===== src/rtl/seq_run_tracker.sv =====
// Tracks strictly-increasing run lengths plus running max/min over a stream of unsigned samples.
// All outputs are registered; the FSM state is exposed on dbg_state for observation.
module seq_run_tracker #(
  parameter int WIDTH = 4,
  parameter int CNT_W = 8
) (
  input  logic             clk,
  input  logic             reset,
  input  logic             clear,
  input  logic             in_valid,
  input  logic [WIDTH-1:0] in_data,
  output logic             out_valid,
  output logic [CNT_W-1:0] cur_run,
  output logic [CNT_W-1:0] best_run,
  output logic [WIDTH-1:0] max_val,
  output logic [WIDTH-1:0] min_val,
  output logic             new_best,
  output logic             dbg_state
);

  // Handshake: in_valid=1 means in_data is consumed on this edge (always ready);
  // out_valid pulses for exactly one cycle after each consumed sample.
  typedef enum logic {EMPTY = 1'b0, TRACK = 1'b1} state_t;

  localparam logic [CNT_W-1:0] CNT_MAX = {CNT_W{1'b1}};
  localparam logic [CNT_W-1:0] CNT_ONE = {{(CNT_W-1){1'b0}}, 1'b1};

  state_t           state_q;
  logic [WIDTH-1:0] prev_q;
  logic [CNT_W-1:0] cur_run_q, best_run_q;
  logic [WIDTH-1:0] max_q, min_q;
  logic             out_valid_q, new_best_q;

  logic [CNT_W-1:0] cur_run_d;
  logic [WIDTH-1:0] max_d, min_d;
  logic             better_d;

  always_comb begin
    cur_run_d = CNT_ONE;
    max_d     = in_data;
    min_d     = in_data;
    if (state_q == TRACK) begin
      if (in_data > prev_q)
        cur_run_d = (cur_run_q == CNT_MAX) ? CNT_MAX : cur_run_q + CNT_ONE;
      if (max_q > in_data) max_d = max_q;
      if (min_q < in_data) min_d = min_q;
    end
    better_d = (cur_run_d > best_run_q);
  end

  always_ff @(posedge clk) begin
    if (!reset || clear) begin
      state_q     <= EMPTY;
      prev_q      <= '0;
      cur_run_q   <= '0;
      best_run_q  <= '0;
      max_q       <= '0;
      min_q       <= '0;
      out_valid_q <= 1'b0;
      new_best_q  <= 1'b0;
    end else if (in_valid) begin
      state_q     <= TRACK;
      prev_q      <= in_data;
      cur_run_q   <= cur_run_d;
      max_q       <= max_d;
      min_q       <= min_d;
      out_valid_q <= 1'b1;
      new_best_q  <= better_d;
      if (better_d) best_run_q <= cur_run_d;
    end else begin
      out_valid_q <= 1'b0;
      new_best_q  <= 1'b0;
    end
  end

  assign out_valid = out_valid_q;
  assign cur_run   = cur_run_q;
  assign best_run  = best_run_q;
  assign max_val   = max_q;
  assign min_val   = min_q;
  assign new_best  = new_best_q;
  assign dbg_state = state_q;

endmodule


===== config.mk =====
export PLATFORM = asap7
export DESIGN_NAME = seq_run_tracker
export DESIGN_NICKNAME = d
export VERILOG_FILES = /design/src/rtl/seq_run_tracker.sv
export SDC_FILE = /design/constraint.sdc
export NUM_CORES = 1
export LEC_CHECK = 0
export BUFFER_PORTS_ARGS = -buffer_cell BUFx2_ASAP7_75t_R
export CAP_MARGIN = 30
export CORE_ASPECT_RATIO = 1.2
export CORE_MARGIN = 1
export CORE_UTILIZATION = 43
export CORNER = TC
export DETAILED_ROUTE_END_ITERATION = 12
export PLACE_DENSITY_LB_ADDON = 0.1
export SYNTH_ARGS = -nofsm -noshare
export SYNTH_HDL_FRONTEND = slang
export SYNTH_SLANG_ARGS = --single-unit

===== constraint.sdc =====
# times in ps, capacitances in fF
create_clock -name clk -period 1030 [get_ports clk]
set_input_delay 0 -clock clk [delete_from_list [all_inputs] [get_ports clk]]
set_output_delay 0 -clock clk [all_outputs]
set_load 2 [all_outputs]

==> metrics.md, run 1 <==
| Metric | Value |
|---|---|
| Run status | finished clean |
| Worst Skew | ~4.3 ps |
| Syn Inst Count | approximately 270 |
| Final setup fails | 0 |
| Cell taking the most area after synthesis | DFFHQNx1 |
| Vias per inst | 6.78 |
| Peak supply drop | roughly 0.40 mV |
| Antenna cells | 0 |
| IO buf count | 34 |
| RSZ-0062 raised after global routing | false |
| CP Capture Type | flop |
| Total track usage | 0.0750 |
| Dominant cell by count in the synthesized netlist | OA211x2 |
| Slew headroom | 0.494 |
| Hold_sp | in_data[3] |
| Slowest CP cell | OR5x1 |
| Routed len/inst | ~1.9 um |
| Post-Syn Area per Cell | between 0.1 and 0.15 um^2 |
| Worst EP required | between 1000 and 1500 ps |
| Critical path class | flop to flop |
| Die Wd | between 10 and 15 um |
| DRT antenna net count | 0 |
| Flops & latches, synth | 31 |
| Critical path fanouts, max | 11 |
| I/O pins | 35 |
| CTS buffer count | 5 |
| Ys Warns | 1 |
| Dominant cells by area after synthesis | DFFHQNx1 27%, OA211x2 12%, NAND2x1 6.6% |
| Worst reg-to-reg setup slack | 579 ps |
| Die Y | 11.6 um |
| Crit path largest cell delay | ~93 ps |
| Max Cap Viol | 0 |
| Crit-path cells | OR5x1 -> OR5x1 -> OA221x2 -> OAI21x1 -> AO221x1 -> AO32x1 -> OAI21x1 -> AO21x1 |
| Post-Layout Cell Count | between 300 and 400 |
| Hold Crit Class | input port to flop |
| Post-synth top flop | DFFHQNx1 |
| Leakage power | between 0.03 and 0.04 uW |
| Fin crit share | 0.438 |
| Largest net degree at the start of global routing | 28 |
| CTS tree | done |
| Detailed Place HPWL | 517 um |
| Clock Path Buffers | 2 |
| Core area | between 70 and 80 um^2 |
| First-pass GRT wire length | 1130 um |
| Sequential area share after synthesis | 0.272 |
| Root buf cell | BUFx2 |
| Post-CTS Setup Inserts | 0 |
| Placer Congestion | 0.558 |
| Initial Util | 0.440 |
| Startpoint Class | flop |
| Drt drc | 0 |
| Clock sink count | 31 |
| Slew @ Worst Pin | ~160 ps |
| Layout Area Growth over Synthesis | 12.6% |
| Starting DRT DRC Count | 36 |
| Fraction of registers with async set/reset | 0 |
| Area of the multi-input gates | 21.2 um^2 |
| Share of cells above drive strength 1 | 0.414 |
| Clock slew at reported path FFs | between 20 and 30 ps |
| Final WL | 698 um |
| Synth cell count leaders | 34 x OA211x2, 31 x DFFHQNx1, 30 x INVx1 |
| Mapped cell area | about 33 um^2 |
| Period minus WS final | about 450 ps |
| FF+latch area | 9.04 um^2 |
| Cell Rows | 35 |
| Max Fclk | between 2 and 2.5 GHz |
| Pins Over Slew Limit | 0 |
| Layout Nets | slightly above 300 |
| Final design utilization | 0.495 |
| Hold path depth | 3 |
| Synth top area share | 0.272 |
| Layout fillers | approximately 430 |
| Reg2reg end | best_run[7]$_SDFFE_PP0P_ |
| Power per cell area | approximately 2000 nW/um^2 |
| Data arrival, critical path | 501 ps |
| Clock Latency Late Sink | a little over 50 ps |
| Post-Route Setup TNS | 0 ps |
| FF-to-FF path depth | 8 |
| Total gr overflow | 0 |
| Hold endpoint | max_val[3]$_SDFFE_PP0P_ |
| H-tree depth | 2 |
| Via count | ~2500 |
| Pre-Repair DR Iteration Count | 4 |
| Syn Nets | around 280 |
| Post-synthesis cell type count | 36 |
| Fin. Hold Viols | 0 |
| Placed insts | 357 |
| Reg-to-reg startpoint | cur_run[1]$_SDFFE_PP0P_ |
| Vias in the first global route | roughly 2300 |
| Die area | about 120 um^2 |
## through the flow
step / hold WS (ps) / area (um^2) / power (uW) / setup WS (ps)
4_1_cts: 3.85 / 37.4 / 75.7 / 582
6_report: 6.22 / 37.4 / 75.3 / 579
3_5_place_dp: 37.6 / 36.1 / 53.4 / 584
2_1_floorplan: 19.1 / 33.2 / 51.3 / 642
5_1_grt: 3.80 / 37.4 / 77.4 / 570
3_3_place_gp: 37.4 / 36.1 / 53.3 / 588
## cell type report
| type | count | share of cell area |
|---|---|---|
| Sequential cell | 31 | 0.242 |
| Clock buffer | 7 | 0.0183 |
| Multi-Input combinational cell | 192 | 0.568 |
| Inverter | 30 | 0.0351 |
| Tap cell | 70 | 0.0546 |
| Timing Repair Buffer | 42 | 0.0819 |
## worst max path at each step
stage | cells after the start | slack, ps | end | startpoint
after floorplan | 10 | 642 | best_run[1]$_SDFFE_PP0P_ | cur_run[2]$_SDFFE_PP0P_
after global placement | 8 | 588 | best_run[0]$_SDFFE_PP0P_ | cur_run[1]$_SDFFE_PP0P_
after detailed placement | 8 | 584 | best_run[0]$_SDFFE_PP0P_ | cur_run[1]$_SDFFE_PP0P_
after CTS | 8 | 582 | best_run[7]$_SDFFE_PP0P_ | cur_run[1]$_SDFFE_PP0P_
after global routing | 8 | 570 | best_run[0]$_SDFFE_PP0P_ | cur_run[1]$_SDFFE_PP0P_
final | 8 | 579 | best_run[7]$_SDFFE_PP0P_ | cur_run[1]$_SDFFE_PP0P_
## critical path: cells and delay by family, from the launching register on
kind / cells / cell delay, ps
AOI/OAI and AO/OA: 6 / 202
and+or+nand+nor: 2 / 152
DFF: 1 / 92
## registers in the layout (all words and copies together), names as in the netlist
| name | flops |
|---|---|
| new_best | 1 |
| out_valid | 1 |
| max_val | 4 |
| cur_run | 8 |
| min_val | 4 |
| best_run | 8 |
| dbg_state | 1 |
| prev_q | 4 |
## power breakdown
part           leakage [uW]  internal [uW]  switching, uW
registers           0.00687           36.6           1.61
clock network      0.000784           10.8           12.2
logic                0.0263           6.08           7.94
## metal layers
| metal | global-route usage | wire length [um] |
|---|---|---|
| M7 | 0 | 0 |
| M6 | 0 | 0 |
| M5 | 0.0201 | 19 |
| M4 | 0.0271 | 51 |
| M3 | 0.160 | 366 |
| M2 | 0.156 | 261 |
## logic make-up (layout without fill, tap and decap cells)
group	count (synthesis)	in the layout	synth area share
adder cells (fa/ha/maj)	8	8	0.0316
AND/OR/NAND/NOR	89	89	0.244
AO/OA/AOI/OAI	91	91	0.344
XOR/XNOR	4	4	0.0198
flip-flops	31	31	0.272
buffers and inverters	50	79	0.0878
## what timing repair did
action | 4_1_cts | 5_1_grt
endpoints found under the hold margin | 23 | 0
hold buffers | 8 | 0
resized for setup | 0 | 0
## cells in the final DEF (no fill, tap or decap), types with 2 or more instances in the layout
cell and count:
AO21x1 20, OR3x1 9, OR5x1 4, AO211x2 3
BUFx2 47, DFFHQNx1 31, OA21x2 5, INVx1 30
OR4x1 2, AND3x1 18, OAI21x1 8, XOR2x2 2
NOR2x1 9, AOI21x1 2, MAJx2 8, OA31x2 2
NAND2x1 25, OA211x2 34, AOI211x1 3, AND2x2 12
AO22x1 3, OR2x2 6, AOI221x1 4, AO221x1 2
Note: power is estimated with default switching activity, not from simulation.
==> run 2, diff against run 1 <==
--- a/config.mk
+++ b/config.mk
@@ -5,6 +5,7 @@
 export SDC_FILE = /design/constraint.sdc
 export NUM_CORES = 1
 export LEC_CHECK = 0
+export ABC_AREA = 1
 export BUFFER_PORTS_ARGS = -buffer_cell BUFx2_ASAP7_75t_R
 export CAP_MARGIN = 30
 export CORE_ASPECT_RATIO = 1.2
==> constraint.sdc (replaced) <==
# times in ps, capacitances in fF
create_clock -name clk -period 470 [get_ports clk]
set_input_delay 0 -clock clk [delete_from_list [all_inputs] [get_ports clk]]
set_output_delay 0 -clock clk [all_outputs]
set_load 2 [all_outputs]
==> run 2 against run 1 <==
Net effect:
- fmax grew 11%
- count of clock-buffer cells in the layout grew 1
- sequential power grew 120%
- sequential cell count is the same
- final cell count grew 12%
- wire length grew 0.72%
- critical path depth grew 2
- via count shrank 0.24%
- clock skew grew 0.37 ps
- setup slack lost 520 ps
- synthesized cell count grew 11%
- sequential share of layout area shrank 2.5 points
- critical path type unchanged
- highest routed layer unchanged
==> metrics.md, run 2 <==
| Metric | Value |
|---|---|
| Run status | finished clean (unchanged) |
| Via count | 2517 (was 2523) |
| Pre-Repair DR Iteration Count | 4 (unchanged) |
| Max Fclk | 2.46 GHz (was 2.22 GHz) |
| Post-synth top flop | DFFHQNx1 (unchanged) |
| Die Wd | 10.5 um (was 10.0 um) |
| Layout Area Growth over Synthesis | 12.7% (was 12.6%) |
| Total track usage | 0.0716 (was 0.0750) |
| Post-Route Setup TNS | 0 ps (unchanged) |
| I/O pins | 35 (unchanged) |
| M3 routed WL | 392 um (was 366 um) |
| Total gr overflow | 0 (unchanged) |
| Area of the multi-input gates | 24.2 um^2 (was 21.2 um^2) |
| Core area | 84.2 um^2 (was 75.5 um^2) |
| Final design utilization | 0.497 (was 0.495) |
| Hold endpoint | prev_q[0]$_SDFFE_PP0P_ (was max_val[3]$_SDFFE_PP0P_) |
| Root buf cell | BUFx2 (unchanged) |
| Drt drc | 0 (unchanged) |
| FF-to-FF path depth | 10 (was 8) |
| Leakage power | 0.0374 uW (was 0.0339 uW) |
| WHS | 3.62 ps (was 6.22 ps) |
| Reg-to-reg startpoint | prev_q[2]$_SDFFE_PP0P_ (was cur_run[1]$_SDFFE_PP0P_) |
| Power per cell area | 4040 nW/um^2 (was 2010 nW/um^2) |
| Vias in the first global route | 2460 (was 2344) |
| First-pass GRT wire length | 1160 um (was 1130 um) |
| Commonest non-fill, non-tap cells in the layout | 49 x BUFx2, 48 x INVx1, 35 x OAI21x1, 31 x DFFHQNx1, 30 x OA21x2 (was 47 x BUFx2, 34 x OA211x2, 31 x DFFHQNx1, 30 x INVx1, 25 x NAND2x1) |
| Hold Crit Class | input port to flop (unchanged) |
| Ys Warns | 1 (unchanged) |
| Data arrival, critical path | 443 ps (was 501 ps) |
| Syn Nets | 311 (was 281) |
| Initial Util | 0.440 (about the same) |
| Final setup fails | 0 (unchanged) |
| Layout Nets | 349 (was 310) |
| Placer Congestion | 0.549 (was 0.558) |
| M2 WL | 257 um (was 261 um) |
| Routed len/inst | 1.69 um (was 1.88 um) |
| Largest net degree at the start of global routing | 25 (was 28) |
| Dominant cells by area after synthesis | DFFHQNx1 24%, OAI21x1 11%, OA21x2 8.3% (was DFFHQNx1 27%, OA211x2 12%, NAND2x1 6.6%) |
| Clock slew at reported path FFs | 30 ps (was 29 ps) |
| H-tree depth | 2 (unchanged) |
| Synth cell count leaders | 48 x INVx1, 35 x OAI21x1, 31 x DFFHQNx1 (was 34 x OA211x2, 31 x DFFHQNx1, 30 x INVx1) |
| Post-synthesis cell type count | 30 (was 36) |
| IO buf count | 34 (unchanged) |
| Final Cell Area | 41.8 um^2 (was 37.4 um^2) |
| Final WL | 703 um (was 698 um) |
| Hold path depth | 3 (unchanged) |
| Slowest CP cell | DFFHQNx1 (was OR5x1) |
| Dominant cell by count in the synthesized netlist | INVx1 (was OA211x2) |
| Post-Place Cell Area | 40.5 um^2 (was 36.1 um^2) |
| Cell taking the most area after synthesis | DFFHQNx1 (unchanged) |
| Max Cap Viol | 0 (unchanged) |
| Cell mode on critical path | OAI21x1 |
| Peak supply drop | 1.11 mV (was 0.405 mV) |
| Mapped cell area | 37.1 um^2 (was 33.2 um^2) |
| Clock sink count | 31 (unchanged) |
| Clock Path Buffers | 2 (unchanged) |
| RSZ-0062 raised after global routing | false (unchanged) |
| Crit-path cells | AND2x4 -> OAI21x1 -> OAI21x1 -> NAND2x1 -> NOR3x1 -> OAI21x1 -> NOR2x1 -> AOI21x1 -> NAND3x1 -> AOI21x1 (was OR5x1 -> OR5x1 -> OA221x2 -> OAI21x1 -> AO221x1 -> AO32x1 -> OAI21x1 -> AO21x1) |
| Worst reg-to-reg setup slack | 64 ps (was 579 ps) |
| Pins Over Slew Limit | 0 (unchanged) |
| Die area | 127 um^2 (was 116 um^2) |
| Worst EP required | 506 ps (was 1080 ps) |
| Crit path largest cell delay | 72 ps (was 93 ps) |
| Sequential area share after synthesis | 0.244 (was 0.272) |
| Fraction of registers with async set/reset | 0 (unchanged) |
| Synth top area share | 0.244 (was 0.272) |
| Post-Syn Area per Cell | 0.122 um^2 (about the same) |
| Fin crit share | 0.864 (was 0.438) |
| Critical path fanouts, max | 11 (unchanged) |
| Post-CTS Setup Inserts | 0 (unchanged) |
| Period minus WS final | 406 ps (was 451 ps) |
| Slew headroom | 0.467 (was 0.494) |
| Tot Pwr | 169 uW (was 75.3 uW) |
| Worst Skew | 4.63 ps (was 4.26 ps) |
| Flops & latches, synth | 31 (unchanged) |
| Vias per inst | 6.05 (was 6.78) |
| Antenna cells | 0 (unchanged) |
| CTS buffer count | 5 (unchanged) |
| CTS tree | done (unchanged) |
| Startpoint Class | flop (unchanged) |
| Share of cells above drive strength 1 | 0.380 (was 0.414) |
| Critical path class | flop to flop (unchanged) |
| Detailed Place HPWL | 570 um (was 517 um) |
| M4 Wirelength | 30 um (was 51 um) |
| Starting DRT DRC Count | 25 (was 36) |
| Fin. Hold Viols | 0 (unchanged) |
| Reg2reg end | best_run[5]$_SDFFE_PP0P_ (was best_run[7]$_SDFFE_PP0P_) |
| Hold_sp | in_data[0] (was in_data[3]) |
| DRT antenna net count | 0 (unchanged) |
| Clock Latency Late Sink | 52 ps (was 51 ps) |
| Die Y | 12.2 um (was 11.6 um) |
| Buf+Inv Stages, Crit Path | 0 (unchanged) |
| Slew @ Worst Pin | 171 ps (was 162 ps) |
| Most common cell after layout, fill and taps aside | BUFx2 (unchanged) |
| CP Capture Type | flop (unchanged) |
| Cell Rows | 37 (was 35) |
| Syn Inst Count | 303 (was 273) |
| Top Family by Delay on Critical Path | simple AND/OR/NAND/NOR gates (was compound AO/OA/AOI/OAI gates) |
| Layout fillers | 493 (was 433) |
| FF+latch area | 9.04 um^2 (unchanged) |
-- run 2: worst max-delay path by stage --
stage,start,endpoint,cells after the start
after floorplan,cur_run[1]$_SDFFE_PP0P_,best_run[0]$_SDFFE_PP0P_,10
after global placement,prev_q[2]$_SDFFE_PP0P_,best_run[5]$_SDFFE_PP0P_,10
after detailed placement,prev_q[2]$_SDFFE_PP0P_,new_best$_SDFF_PP0_,9
after CTS,prev_q[2]$_SDFFE_PP0P_,best_run[5]$_SDFFE_PP0P_,10
after global routing,prev_q[3]$_SDFFE_PP0P_,best_run[5]$_SDFFE_PP0P_,10
final,prev_q[2]$_SDFFE_PP0P_,best_run[5]$_SDFFE_PP0P_,10
-- run 2: routing by layer --
metal  GRT usage  vias to the layer above  share of wire
M1             -                     1044              -
M2         0.138                     1381           0.37
M3         0.165                       66           0.56
M4        0.0205                       26          0.043
M5        0.0221                        0          0.033
M6             0                        0              0
M7             0                        -              0
-- run 2: worst min-delay path, stage by stage --
cell and delay, ps:
BUFx2 15, BUFx2 24, OA211x2 33
-- run 2: cell type report --
type / count / share of cell area
multi-input combinational: 204 / 0.579
inverter: 55 / 0.0600
timing repair buffer: 44 / 0.0771
tap: 74 / 0.0516
clock buffer: 8 / 0.0161
sequential: 31 / 0.216
-- run 2: cells by family (layout without fill, tap and decap cells) --
group	Yosys count	in the layout	synth area share
flops	31	31	0.244
buf+inv	68	107	0.103
simple gates	91	91	0.295
fa+ha+maj	1	1	0.00354
xor+xnor	12	12	0.0523
compound gates	100	100	0.302
-- run 2: repair_timing --
action	in CTS	in global routing
gates resized for setup	0	0
hold buffers	9	0
endpoints found under the hold margin	14	0
-- run 2: per-stage QoR --
stage          worst slack (ps)  std cells
5_1_grt                    41.7        416
3_5_place_dp               63.7        399
3_3_place_gp               67.7        399
2_1_floorplan               120        303
6_report                   63.7        416
4_1_cts                    59.2        416
-- run 2: where the power goes --
group / leakage (uW) / total [uW] / internal [uW] / switching, uW
Sequential: 0.00688 / 83.2 / 80.4 / 2.74
Combinational: 0.0298 / 37.4 / 14.4 / 22.9
Clock: 0.000682 / 48.1 / 20.6 / 27.5
==> run 3, diff against run 2 <==
--- a/config.mk
+++ b/config.mk
@@ -10,7 +10,7 @@
 export CAP_MARGIN = 30
 export CORE_ASPECT_RATIO = 1.2
 export CORE_MARGIN = 1
-export CORE_UTILIZATION = 43
+export CORE_UTILIZATION = 59
 export CORNER = TC
 export DETAILED_ROUTE_END_ITERATION = 12
 export PLACE_DENSITY_LB_ADDON = 0.1
==> run 3 against run 2 <==
Net effect:
- fmax about the same
- sequential share of layout area up 0.14 points
- utilization increased by 19 points
- largest cell class unchanged
- die area decreased by 23%
- combinational power is essentially flat
- wire length fell by 6.0%
- highest routed layer unchanged
==> metrics.md, run 3 (synthesized netlist as in run 2, its figures left out) <==
| Metric | Value |
|---|---|
| Top Family by Delay on Critical Path | simple AND/OR/NAND/NOR gates (unchanged) |
| Slew headroom | 0.469 (was 0.467) |
| Critical path class | flop to flop (unchanged) |
| Buf+Inv Stages, Crit Path | 0 (unchanged) |
| Crit-path cells | AND2x2 -> OAI21x1 -> OAI21x1 -> NAND2x1 -> NOR3x1 -> OAI21x1 -> NOR2x1 -> AOI21x1 -> NAND3x1 -> AOI21x1 (was AND2x4 -> OAI21x1 -> OAI21x1 -> NAND2x1 -> NOR3x1 -> OAI21x1 -> NOR2x1 -> AOI21x1 -> NAND3x1 -> AOI21x1) |
| Layout Area Growth over Synthesis | 12.0% (was 12.7%) |
| RSZ-0062 raised after global routing | false (unchanged) |
| Final design utilization | 0.691 (was 0.497) |
| Fin. Hold Viols | 0 (unchanged) |
| Share of cells above drive strength 1 | 0.382 (was 0.380) |
| M4 Wirelength | 43 um (was 30 um) |
| Layout Nets | 350 (was 349) |
| IO buf count | 34 (unchanged) |
| Cell mode on critical path | OAI21x1 (unchanged) |
| Die Wd | 9.24 um (was 10.5 um) |
| Startpoint Class | flop (unchanged) |
| Placer Congestion | 0.547 (was 0.549) |
| Core area | 60.1 um^2 (was 84.2 um^2) |
| Run status | finished clean (unchanged) |
| Starting DRT DRC Count | 20 (was 25) |
| I/O pins | 35 (unchanged) |
| Detailed Place HPWL | 533 um (was 570 um) |
| Clock slew at reported path FFs | 29 ps (was 30 ps) |
| Pins Over Slew Limit | 0 (unchanged) |
| Routed len/inst | 1.63 um (was 1.69 um) |
| M3 routed WL | 359 um (was 392 um) |
| Area of the multi-input gates | 24.2 um^2 (unchanged) |
| Clock Path Buffers | 2 (unchanged) |
| Vias in the first global route | 2490 (was 2460) |
| First-pass GRT wire length | 1120 um (was 1160 um) |
| Fin crit share | 0.865 (was 0.864) |
| Critical path fanouts, max | 11 (unchanged) |
| Worst reg-to-reg setup slack | 63 ps (was 64 ps) |
| Reg-to-reg startpoint | prev_q[3]$_SDFFE_PP0P_ (was prev_q[2]$_SDFFE_PP0P_) |
| Root buf cell | BUFx2 (unchanged) |
| Commonest non-fill, non-tap cells in the layout | 49 x BUFx2, 48 x INVx1, 35 x OAI21x1, 31 x DFFHQNx1, 30 x OA21x2 (unchanged) |
| Data arrival, critical path | 443 ps (about the same) |
| Pre-Repair DR Iteration Count | 2 (was 4) |
| Hold Crit Class | input port to flop (unchanged) |
| Hold_sp | in_data[0] (unchanged) |
| Die area | 98.6 um^2 (was 127 um^2) |
| Die Y | 10.7 um (was 12.2 um) |
| Initial Util | 0.617 (was 0.440) |
| Most common cell after layout, fill and taps aside | BUFx2 (unchanged) |
| Clock Latency Late Sink | 51 ps (was 52 ps) |
| Power per cell area | 4070 nW/um^2 (was 4040 nW/um^2) |
| Post-CTS Setup Inserts | 0 (unchanged) |
| Peak supply drop | 1.07 mV (was 1.11 mV) |
| Largest net degree at the start of global routing | 25 (unchanged) |
| Clock sink count | 31 (unchanged) |
| Post-Route Setup TNS | 0 ps (unchanged) |
| Slowest CP cell | DFFHQNx1 (unchanged) |
| Leakage power | 0.0375 uW (was 0.0374 uW) |
| DRT antenna net count | 0 (unchanged) |
| M2 WL | 236 um (was 257 um) |
| Total gr overflow | 0 (unchanged) |
| Total track usage | 0.0884 (was 0.0716) |
| Max Cap Viol | 0 (unchanged) |
| Final WL | 661 um (was 703 um) |
| Pre-CTS setup slack | 66.5 ps (was 63.7 ps) |
| Vias per inst | 6.31 (was 6.05) |
| Slew @ Worst Pin | 170 ps (was 171 ps) |
| Worst setup path startpoint | prev_q[3]$_SDFFE_PP0P_ (was prev_q[2]$_SDFFE_PP0P_) |
| Antenna cells | 0 (unchanged) |
| Hold-fix buffers at CTS | 9 (unchanged) |
| CP Capture Type | flop (unchanged) |
| H-tree depth | 2 (unchanged) |
| Cell Rows | 31 (was 37) |
| Worst Skew | 4.69 ps (was 4.63 ps) |
| FF+latch area | 9.04 um^2 (unchanged) |
| CTS tree | done (unchanged) |
| Drt drc | 0 (unchanged) |
| Post-CTS sizing | 0 (unchanged) |
| Final setup fails | 0 (unchanged) |
| Layout fillers | 380 (was 493) |
| Worst EP required | 506 ps (about the same) |
| Max Fclk | 2.46 GHz (about the same) |
| Crit path largest cell delay | 70 ps (was 72 ps) |
| WHS | 5.14 ps (was 3.62 ps) |
| Via count | 2555 (was 2517) |
| Period minus WS final | 407 ps (was 406 ps) |
| Post-route setup slack | 63.4 ps (was 63.7 ps) |
| CTS buffer count | 5 (unchanged) |
## run 3: changes by cell type in the layout (fill, tap and decap cells not counted), sizes merged
| cell | delta |
|---|---|
| BUF | +1 |
## run 3: metrics by stage
step / std cells / cell area [um^2] / total power [uW]
after floorplan: 303 / 37.1 / 118
after global placement: 388 / 40.2 / 123
after detailed placement: 388 / 40.2 / 123
after CTS: 405 / 41.5 / 170
after global routing: 405 / 41.5 / 174
final: 405 / 41.5 / 169
## run 3: power breakdown
part | switching (uW) | internal [uW] | total [uW]
registers | 2.74 | 80.4 | 83.2
logic | 23.1 | 14.6 | 37.7
clock network | 27.4 | 20.6 | 48.0
total | 53.2 | 116 | 169
## run 3: path summary, 6_finish.rpt
kind                                                  to  depth (start not counted)
worst max-delay path            best_run[2]$_SDFFE_PP0P_                         10
worst max register to register  best_run[2]$_SDFFE_PP0P_                         10
worst min register to register  best_run[1]$_SDFFE_PP0P_                          3
worst min-delay path              prev_q[0]$_SDFFE_PP0P_                          3
## run 3: layout make-up
class,instances,share of cell area
Inverter,55,0.0604
Sequential cell,31,0.218
Tap cell,62,0.0435
Clock buffer,8,0.0162
Timing Repair Buffer,45,0.0797
Multi-Input combinational cell,204,0.583
## run 3: per-layer routing
metal / global-route usage / share of wire
M7: 0 / 0
M6: 0 / 0
M5: 0.0259 / 0.032
M4: 0.0258 / 0.065
M3: 0.202 / 0.54
M2: 0.171 / 0.36
## run 3: worst reg2reg max path, stage delays in order, from the launching register on
cell and delay, ps:
DFFHQNx1 70, AND2x2 31, OAI21x1 19, OAI21x1 16, NAND2x1 66, NOR3x1 46, OAI21x1 27, NOR2x1 23
AOI21x1 56, NAND3x1 23, AOI21x1 16
